[config.mk]
export PLATFORM = asap7
export DESIGN_NAME = alu_issue_ctrl
export DESIGN_NICKNAME = d
export VERILOG_FILES = /design/src/rtl/alu_issue_ctrl.sv
export SDC_FILE = /design/constraint.sdc
export NUM_CORES = 1
export LEC_CHECK = 0
export BUFFER_PORTS_ARGS = -buffer_cell BUFx4_ASAP7_75t_R
export CORE_MARGIN = 1.5
export CORE_UTILIZATION = 59
export CORNER = TC
export DETAILED_ROUTE_END_ITERATION = 6
export PLACE_DENSITY = 0.82
export SYNTH_ARGS = -nofsm -noshare
export SYNTH_HDL_FRONTEND = slang
export SYNTH_SLANG_ARGS = --single-unit
[constraint.sdc]
# times in ps, capacitances in fF
create_clock -name Clock -period 412 [get_ports Clock]
set_clock_uncertainty 5 [all_clocks]
set_input_delay 41.2 -clock Clock [delete_from_list [all_inputs] [get_ports Clock]]
set_output_delay 41.2 -clock Clock [all_outputs]
set_load 2 [all_outputs]
[src/rtl/alu_issue_ctrl.sv]
// Issue controller for a combinational ALU: buffers requests in a small FIFO,
// presents one operand set at a time and holds each result until accepted.
module alu_issue_ctrl #(
    parameter int unsigned DEPTH = 4
) (
    input  logic                   Clock,
    input  logic                   Reset,
    input  logic                   in_valid,
    output logic                   in_ready,
    input  logic [2:0]             in_F,
    input  logic [31:0]            in_A,
    input  logic [31:0]            in_B,
    output logic [31:0]            alu_A,
    output logic [31:0]            alu_B,
    output logic [2:0]             alu_F,
    input  logic [31:0]            alu_Y,
    input  logic                   alu_Zero,
    output logic                   out_valid,
    input  logic                   out_ready,
    output logic [31:0]            out_Y,
    output logic                   out_Zero,
    output logic [2:0]             out_F,
    output logic [$clog2(DEPTH):0] count
);

    localparam int unsigned AW = $clog2(DEPTH);
    localparam int unsigned CW = AW + 1;
    localparam logic [CW-1:0] FULL = CW'(DEPTH);

    typedef struct packed {
        logic [2:0]  f;
        logic [31:0] a;
        logic [31:0] b;
    } req_t;

    typedef enum logic [1:0] {
        IDLE,
        EXEC,
        HOLD
    } state_t;

    state_t        state;
    state_t        state_nxt;
    req_t          mem [DEPTH];
    logic [AW-1:0] wr_ptr;
    logic [AW-1:0] rd_ptr;
    logic          push;
    logic          pop;
    logic          capture;
    logic          release_res;

    assign in_ready = (count != FULL);
    assign push     = in_valid && in_ready;

    always_ff @(posedge Clock) begin
        if (push) begin
            mem[wr_ptr] <= {in_F, in_A, in_B};
        end
    end

    always_ff @(posedge Clock or posedge Reset) begin
        if (Reset) begin
            wr_ptr <= '0;
            rd_ptr <= '0;
            count  <= '0;
        end else begin
            if (push) begin
                wr_ptr <= wr_ptr + AW'(1);
            end
            if (pop) begin
                rd_ptr <= rd_ptr + AW'(1);
            end
            case ({push, pop})
                2'b10:   count <= count + CW'(1);
                2'b01:   count <= count - CW'(1);
                default: count <= count;
            endcase
        end
    end

    always_ff @(posedge Clock or posedge Reset) begin
        if (Reset) begin
            state <= IDLE;
        end else begin
            state <= state_nxt;
        end
    end

    // Pop decisions use the registered count, so a same-cycle push is never bypassed.
    always_comb begin
        state_nxt   = state;
        pop         = 1'b0;
        capture     = 1'b0;
        release_res = 1'b0;
        case (state)
            IDLE: begin
                if (count != '0) begin
                    pop       = 1'b1;
                    state_nxt = EXEC;
                end
            end
            EXEC: begin
                capture   = 1'b1;
                state_nxt = HOLD;
            end
            HOLD: begin
                if (out_valid && out_ready) begin
                    release_res = 1'b1;
                    if (count != '0) begin
                        pop       = 1'b1;
                        state_nxt = EXEC;
                    end else begin
                        state_nxt = IDLE;
                    end
                end
            end
            default: state_nxt = IDLE;
        endcase
    end

    always_ff @(posedge Clock or posedge Reset) begin
        if (Reset) begin
            alu_A <= '0;
            alu_B <= '0;
            alu_F <= '0;
        end else if (pop) begin
            {alu_F, alu_A, alu_B} <= mem[rd_ptr];
        end
    end

    always_ff @(posedge Clock or posedge Reset) begin
        if (Reset) begin
            out_valid <= 1'b0;
            out_Y     <= '0;
            out_Zero  <= 1'b0;
            out_F     <= '0;
        end else if (capture) begin
            out_valid <= 1'b1;
            out_Y     <= alu_Y;
            out_Zero  <= alu_Zero;
            out_F     <= alu_F;
        end else if (release_res) begin
            out_valid <= 1'b0;
        end
    end

endmodule

==> results of run 1 <==
[cell usage after synthesis (2+ instances only)]
cell | count | area [um^2]
BUFx2 | 57 | 4.16
AO21x1 | 44 | 3.85
DFFASRHQNx1 | 113 | 42.8
AO21x2 | 228 | 23.3
BUFx3 | 9 | 0.787
AND3x1 | 6 | 0.525
DFFHQNx1 | 268 | 78.1
OA21x2 | 106 | 10.8
AND2x2 | 3 | 0.262
NAND2x1 | 137 | 12.0
INVx1 | 249 | 10.9
OR3x1 | 104 | 9.10
AND4x1 | 2 | 0.204
OA211x2 | 134 | 15.6
BUFx6f | 37 | 5.39
AOI211x1 | 2 | 0.350
XNOR2x2 | 4 | 0.642
BUFx4f | 5 | 0.583
NOR2x1 | 270 | 23.6
BUFx12f | 22 | 5.77
[path summary, 6_finish.rpt]
kind                                      startpoint                    end  slack, ps  depth (start not counted)
min in group asynchronous                      Reset   alu_A[8]$_DFFE_PP0P_         21                          5
worst min register to register  alu_A[0]$_DFFE_PP0P_   alu_A[0]$_DFFE_PP0P_         67                          2
worst max register to register  count[0]$_DFFE_PP0P_   mem[2][59]$_DFFE_PP_         45                          6
worst max-delay path            count[0]$_DFFE_PP0P_   mem[2][59]$_DFFE_PP_         45                          6
worst min-delay path                        in_B[27]   mem[0][27]$_DFFE_PP_          8                          4
max in group asynchronous                      Reset  out_Y[25]$_DFFE_PP0P_        257                          6
[power breakdown]
group / internal, W / leakage [nW] / switching, W
Combinational: 0.00177 / 140 / 0.00140
Sequential: 0.00211 / 82.6 / 0.000362
Clock: 0.000524 / 15.5 / 0.000383
Total: 0.00440 / 238 / 0.00215
[cell type report]
| type | instances | share of cell area [%] |
|---|---|---|
| Tap cell | 150 | 1.45 |
| Tie cell | 113 | 1.63 |
| Clock inverter | 1 | 0.0241 |
| Sequential cell | 381 | 40.0 |
| Timing Repair Buffer | 561 | 16.0 |
| Multi-Input combinational cell | 1045 | 33.3 |
| Clock buffer | 83 | 3.92 |
| Inverter | 251 | 3.66 |
[what timing repair did]
| item | CTS | global route |
|---|---|---|
| hold buffers | 305 | 24 |
| hold endpoints to repair | 353 | 82 |
| resized for setup | 0 | 0 |
| endpoints found under the setup margin | 0 | 0 |
[layout by cell type (no fill, tap or decap), types with 104 or more instances in the layout]
master       instances
AO21x2             228
DFFASRHQNx1        113
INVx1              247
OR3x1              104
BUFx4              218
OA211x2            134
NOR2x1             270
TIEHIx1            113
NAND2x1            137
BUFx2              344
OA21x2             106
DFFHQNx1           268
[cells by family (layout without fill, tap and decap cells)]
family / count (synthesis) / in the layout / synth area share (%)
AO/OA/AOI/OAI: 517 / 517 / 21.8
other: 1 / 113 / 0.0175
flip-flops: 381 / 381 / 48.5
buffers and inverters: 381 / 896 / 11.1
XOR/XNOR: 4 / 4 / 0.257
AND/OR/NAND/NOR: 524 / 524 / 18.4
[metal layers]
layer / global-route usage, % / wire length, um / part of all wire [%]
M2: 24.9 / 1920 / 38
M3: 22.1 / 2450 / 48
M4: 3.14 / 570 / 11
M5: 2.14 / 138 / 2.7
M6: 0 / 0 / 0
M7: 0 / 0 / 0
[critical path, cell delays in order (launching register included)]
cell,delay (ps)
DFFASRHQNx1,86
NAND2x2,27
OA21x2,35
AND3x1,36
BUFx10,38
NOR2x1,31
AO21x2,31
[metrics by stage]
stage	area, um^2	hold WS, ps	setup slack [ps]	std cells	utilization [%]
after global routing	303	0.311	39.1	2585	72.8
after floorplan	255	44.4	63.7	1920	-
after CTS	301	0.0358	59.8	2561	72.4
final	303	8.36	44.6	2585	72.8
after global placement	267	66.6	84.9	2172	64.2
after detailed placement	267	66.5	80.7	2172	64.2
[state kept, by name, indices dropped and copies added (netlist names)]
| register | flops |
|---|---|
| alu_A | 32 |
| alu_B | 32 |
| wr_ptr | 2 |
| out_Y | 32 |
| out_Zero | 1 |
| mem | 268 |
| out_valid | 1 |
| count | 3 |
| state | 2 |
| alu_F | 3 |
| rd_ptr | 2 |
| out_F | 3 |
==> results.cfg, run 1 <==
[sta]
slew_violations = 0
hold_viol = 0
period_needed_ps = 367
slew_headroom_pct = 30.3
final.setup.tns_ps = 0
grt_setup_unrepaired = false
setup_viol = 0
min_period_over_period_pct = 89.2
worstMarginPinSlew_ps = 223
max_freq_mhz = 2720

[drt]
antenna_left = 0
wl_per_cell_um = 1.96
drc_errors = 0
via_per_inst = 6.80
dr.first_iter.drc_count = 371
via_count = 17600
firstDrtPassIters = 4
drt-total-wl_um = 5080

[synthesis]
ys.flop_type = DFFHQNx1
yosys_warnings = 1
ys_types = 28
syn_avg_cell_area_um2 = 0.138
synth_cells = 1808
ys_ff_latch = 381
async_flop_share_pct = 29.7
synth_seq_area_share_pct = 48.5
syn-cell-area_um2 = 250

[die]
die-area_um2 = 555
num_rows = 75
start_util_pct = 60.1
ios = 212
dieHeight_um = 23.6
core_um2 = 416
die_width_um = 23.6

[power]
p_per_area_nw_per_um2 = 21600
power_w = 0.00655
vdd_drop_max_uv = 7820
leakagePower_nw = 238

[placement]
dp_hpwl_um = 2950
gp_congestion = 0.530
portBuffers = 211

[cts]
cts_made_buffers = 45
clk_latency_ps = 104
cts_tree = done
root_buffer = BUFx4
clockBufferDepth = 3
clkTransAtPathRegs_ps = 15
post-cts-setup-buffers = 0
cts_sinks = 381
cts_max_level = 2

[setup_path]
cp_max_fo = 92
end_kind = flop
cp.arrival_ps = 455
timing.critical_path.required_ps = 499
worstSetupPathType = flop to flop
cp-start-kind = flop

[cells_and_area]
final_layout_size_suffix_gt1_share_pct = 46.3
fill_cells = 1949
multiInputGateArea_um2 = 101
areaGrowthSynthToFinish_pct = 21.2
regArea_um2 = 121
diodes = 0
nets = 2502

[grt]
grt_start_max_net_pins = 109
grtUsageTotal_pct = 10.7
grt_pass1_vias = 16300
grt_pass1_wl_um = 8030
overflow = 0

[flow_run]
maxCapViolCount = 0

[outcome]
outcome = finished, final reports clean

[hold_path]
hold_path_class = input port to flop
No activity file was read; power rests on OpenSTA's default activity.
==> inputs of run 2 (changes only) <==
Settings changed: CORE_UTILIZATION 59 to 57, PLACE_DENSITY 0.82 to 0.79.
==> run 2 against run 1 <==
Compared with the run above:
- via count down 0.25%
- combinational power hardly changed
- core utilization shrank 3.3 points
- non-clock buffer count increased by 4
- critical path type unchanged
- highest routed layer unchanged
==> results.cfg, run 2 (synthesis results as in run 1) <==
[grt]
grt_pass1_wl_um = 7990
grt_pass1_vias = 16200
grtUsageTotal_pct = 10.5
gr-usage-m4_pct = 3.34
overflow = 0
use_m2_pct = 24.9
grt_start_max_net_pins = 116
top_usage_layer = M2
globalRoutem3Util_pct = 21.2

[setup_path]
worst-r2r-cell-count = 7
regToRegEndpoint = mem[0][50]$_DFFE_PP_
cp-start-kind = flop
cp_max_fo = 84
r2r-start = count[0]$_DFFE_PP0P_
timing.critical_path.required_ps = 503
regToRegSetupSlack_ps = 36
worstSetupPathType = flop to flop
end_kind = flop
cp.arrival_ps = 468

[cts]
root_buffer = BUFx4
cts_sinks = 381
cts_max_level = 2
clk_latency_ps = 103
clockBufferDepth = 3
clkTransAtPathRegs_ps = 15
post_cts_resized = 0
cts_tree = done
cts_made_buffers = 44

[sta]
grt_setup_unrepaired = false
slew_headroom_pct = 34.6
slew_violations = 0
final.setup.tns_ps = 0
setup_viol = 0
worstMarginPinSlew_ps = 209
hold_viol = 0
period_needed_ps = 376
min_period_over_period_pct = 91.3
max_freq_mhz = 2660

[cells_and_area]
nets = 2505
layout_commonest_cell = BUFx2
areaGrowthSynthToFinish_pct = 21.0
final_layout_size_suffix_gt1_share_pct = 46.3
largest_reg_flops = 268
top_register = mem
diodes = 0
mostFrequentLayoutCells = 357 x BUFx2, 270 x NOR2x1, 268 x DFFHQNx1
fin_cells = 2591

[power]
p_int_w = 0.00435
vdd_drop_max_uv = 8800
p_seq_share_pct = 38.2
swShare_pct = 32.9
leakagePower_nw = 237
clkPwrFrac_pct = 12.9
p_comb_share_pct = 48.9
power_w = 0.00648
p_sw_w = 0.00213
p_per_area_nw_per_um2 = 21500

[placement]
portBuffers = 211
dp_cells = 2177
gp_congestion = 0.529
dp_hpwl_um = 2960

[die]
dieHeight_um = 23.9
num_rows = 77
start_util_pct = 57.5
die_width_um = 23.9
core_um2 = 434
die-area_um2 = 572
ios = 212

[hold_path]
worstHoldPathCells = 5
hold_path_class = input port to flop
hold_end = state[1]$_DFFE_PP0P_
min_from = out_ready

[drt]
firstDrtPassIters = 4
via_per_inst = 6.77
dr.first_iter.drc_count = 421
drt-total-wl_um = 5060
via_count = 17500
wl_per_cell_um = 1.95
antenna_left = 0
drc_errors = 0

[flow_run]
maxCapViolCount = 0

[outcome]
outcome = finished, final reports clean
==> run 2: power by group through the flow <==
stage,Clock [W],Combinational (W),Sequential (W)
floorplan,0,0.00267,0.00248
global placement,0,0.00297,0.00250
detailed placement,0,0.00300,0.00251
CTS,0.000846,0.00316,0.00248
global route,0.000882,0.00333,0.00251
finish,0.000837,0.00317,0.00248
==> run 2: repair_timing <==
action / CTS / global route
hold buffers: 314 / 18
endpoints found under the hold margin: 349 / 68
setup buffers: 0 / 0
==> run 2: per-stage QoR <==
stage / cell area (um^2) / hold WS [ps] / util [%] / worst slack, ps
after global placement: 267 / 66.6 / 61.5 / 83.9
final: 302 / 9.56 / 69.5 / 35.8
after CTS: 301 / 0.0124 / 69.2 / 57.8
after global routing: 302 / 0.565 / 69.5 / 29.0
after floorplan: 255 / 44.4 / - / 63.7
after detailed placement: 267 / 66.5 / 61.5 / 80.7
==> run 2: worst max path at each step <==
stage | start | endpoint | slack (ps) | cells after the start
after CTS | count[0]$_DFFE_PP0P_ | mem[0][50]$_DFFE_PP_ | 58 | 7
after detailed placement | count[0]$_DFFE_PP0P_ | mem[0][55]$_DFFE_PP_ | 81 | 5
final | count[0]$_DFFE_PP0P_ | mem[0][50]$_DFFE_PP_ | 36 | 7
after global routing | count[0]$_DFFE_PP0P_ | mem[0][50]$_DFFE_PP_ | 29 | 7
after floorplan | Reset | alu_A[0]$_DFFE_PP0P_ | 64 | 1
after global placement | count[0]$_DFFE_PP0P_ | mem[0][53]$_DFFE_PP_ | 84 | 5
==> run 2: area by class of cell <==
cell class / instances / area [um^2]
Clock buffer: 79 / 10.6
Clock inverter: 3 / 0.190
Fill cell: 2120 / 132
Inverter: 251 / 11.1
Multi-Input combinational cell: 1045 / 101
Sequential cell: 381 / 121
Tap cell: 154 / 4.49
Tie cell: 113 / 4.94
Timing Repair Buffer: 565 / 48.9
==> run 2: layer usage <==
metal / routed length, um / up-vias
M7: 0 / -
M6: 0 / 0
M5: 134 / 0
M4: 584 / 128
M3: 2410 / 1012
M2: 1940 / 9486
M1: - / 6920
==> run 2: critical path, cell delays in order (launching register included) <==
cell and delay (ps):
DFFASRHQNx1 85, NAND2x2 27, OA21x2 35, AND3x1 36, BUFx6f 50, NOR2x1 31, AO21x2 31, BUFx2 20
==> inputs of run 3 (changes only) <==
Settings changed: CTS_BUF_LIST from default to BUFx16f_ASAP7_75t_R.
==> run 3 against run 2 <==
Compared with the run above:
- combinational power fell by 5%
- non-clock buffer count decreased by 263
- core utilization decreased by 5.0 points
- sequential share of layout area grew 3.1 points
- final area fell by 7.2%
- register-to-register slack improved by 11 ps
- highest routed layer unchanged
==> results.cfg, run 3 (synthesis results as in run 1) <==
[grt]
grtUsageTotal_pct = 9.64
grt_pass1_vias = 14600
grt_pass1_wl_um = 7350
overflow = 0
grt_start_max_net_pins = 116

[setup_path]
worstSetupPathType = flop to flop
cp-start-kind = flop
regToRegSetupSlack_ps = 47
regToRegEndpoint = mem[0][54]$_DFFE_PP_
r2r-start = count[0]$_DFFE_PP0P_
cp.arrival_ps = 425
cp_max_fo = 84
end_kind = flop
worst-r2r-cell-count = 6
timing.critical_path.required_ps = 472

[hold_path]
min_from = in_B[4]
hold_end = mem[2][4]$_DFFE_PP_
hold_path_class = input port to flop
worstHoldPathCells = 3

[placement]
dp_cells = 2177
portBuffers = 211
gp_congestion = 0.529
dp_hpwl_um = 2960

[sta]
final.setup.tns_ps = 0
grt_setup_unrepaired = false
slew_violations = 0
max_freq_mhz = 2740
hold_viol = 0
setup_viol = 0
worstMarginPinSlew_ps = 212
slew_headroom_pct = 33.6
min_period_over_period_pct = 88.6
period_needed_ps = 365

[power]
vdd_drop_max_uv = 11400
swShare_pct = 33.6
leakagePower_nw = 218
p_seq_share_pct = 39.6
p_sw_w = 0.00210
p_per_area_nw_per_um2 = 22300
p_int_w = 0.00415
clkPwrFrac_pct = 12.1
p_comb_share_pct = 48.3

[drt]
via_count = 16100
drt-m2-wl_um = 1860
wl_per_cell_um = 2.05
drc_errors = 0
wl_m3_um = 2140
wl_m4_um = 549
drt-total-wl_um = 4670
firstDrtPassIters = 5
via_per_inst = 7.03
antenna_left = 0
dr.first_iter.drc_count = 414

[die]
die_width_um = 23.9
die-area_um2 = 572
core_um2 = 434
dieHeight_um = 23.9
num_rows = 77
ios = 212
start_util_pct = 57.5

[cells_and_area]
mostFrequentLayoutCells = 270 x NOR2x1, 268 x DFFHQNx1, 254 x INVx1
nets = 2219
diodes = 0
areaGrowthSynthToFinish_pct = 12.3
layout_commonest_cell = NOR2x1
fill_cells = 2177
top_register = mem
final_layout_size_suffix_gt1_share_pct = 38.3
fin_cells = 2284
largest_reg_flops = 268

[flow_run]
maxCapViolCount = 0

[cts]
cts_made_buffers = 21
cts_max_level = 1
clk_latency_ps = 77
cts_tree = done
cts_sinks = 381
post-cts-setup-buffers = 0
root_buffer = BUFx16f
clkTransAtPathRegs_ps = 20
clockBufferDepth = 3

[outcome]
outcome = finished, final reports clean
==> run 3: cell types whose count changed in the layout (fill, tap and decap cells not counted), moves of 2 or more <==
cell	delta
BUFx2	-288
BUFx8	-42
BUFx16f	+21
BUFx4	-6
INVx1	+6
BUFx4f	-5
INVx2	+3
INVx5	+2
==> run 3: power by group through the flow <==
stage	Combinational (W)	Clock, W	Sequential (W)
floorplan	0.00267	0	0.00248
global placement	0.00297	0	0.00250
detailed placement	0.00300	0	0.00251
CTS	0.00303	0.000763	0.00248
global route	0.00318	0.000796	0.00250
finish	0.00302	0.000758	0.00247
==> run 3: area by class of cell <==
class                   count  area (um^2)  share of cell area (%)
well taps                 154         4.49                    1.60
repair buffers            302         29.7                    10.6
multi-input cells        1045          101                    36.0
tie cells                 113         4.94                    1.76
clock inverters            17         1.47                   0.525
inverters                 251         11.1                    3.95
clock buffers              21         6.74                    2.40
flip-flops and latches    381          121                    43.2
==> run 3: how the worst max path moves through the flow <==
stage / to / start / depth (start not counted) / slack (ps)
2_1_floorplan: alu_A[0]$_DFFE_PP0P_ / Reset / 1 / 64
3_3_place_gp: mem[0][53]$_DFFE_PP_ / count[0]$_DFFE_PP0P_ / 5 / 84
3_5_place_dp: mem[0][55]$_DFFE_PP_ / count[0]$_DFFE_PP0P_ / 5 / 81
4_1_cts: mem[0][59]$_DFFE_PP_ / count[0]$_DFFE_PP0P_ / 6 / 76
5_1_grt: mem[0][59]$_DFFE_PP_ / count[0]$_DFFE_PP0P_ / 6 / 42
6_report: mem[0][54]$_DFFE_PP_ / count[0]$_DFFE_PP0P_ / 6 / 47
==> run 3: critical path, cell delays in order, from the launching register on <==
cell and delay, ps:
DFFASRHQNx1 87, NAND2x2 27, OA21x2 35, AND3x1 35
BUFx6f 46, NOR2x1 30, AO21x2 31
==> run 3: metrics by stage <==
stage                     utilization, %  hold WS, ps  setup WS, ps  area, um^2  total power (W)
after floorplan                        -         44.4          63.7         255          0.00515
after global placement              61.5         66.6          83.9         267          0.00547
after detailed placement            61.5         66.5          80.7         267          0.00551
after CTS                           64.5         3.64          75.8         280          0.00627
after global routing                64.5         3.95          42.4         280          0.00647
final                               64.5         6.17          47.1         280          0.00625
==> run 3: routing by layer <==
| layer | global-route usage (%) | vias up | part of all wire, % |
|---|---|---|---|
| M5 | 1.77 | 0 | 2.8 |
| M3 | 19.0 | 899 | 46 |
| M4 | 2.65 | 118 | 12 |
| M1 | - | 6327 | - |
| M2 | 23.8 | 8722 | 40 |
| M6 | 0 | 0 | 0 |
| M7 | 0 | - | 0 |
==> run 3: what timing repair did <==
action | CTS | global route
hold endpoints to repair | 287 | 0
resized for setup | 0 | 0
hold buffers | 69 | 0
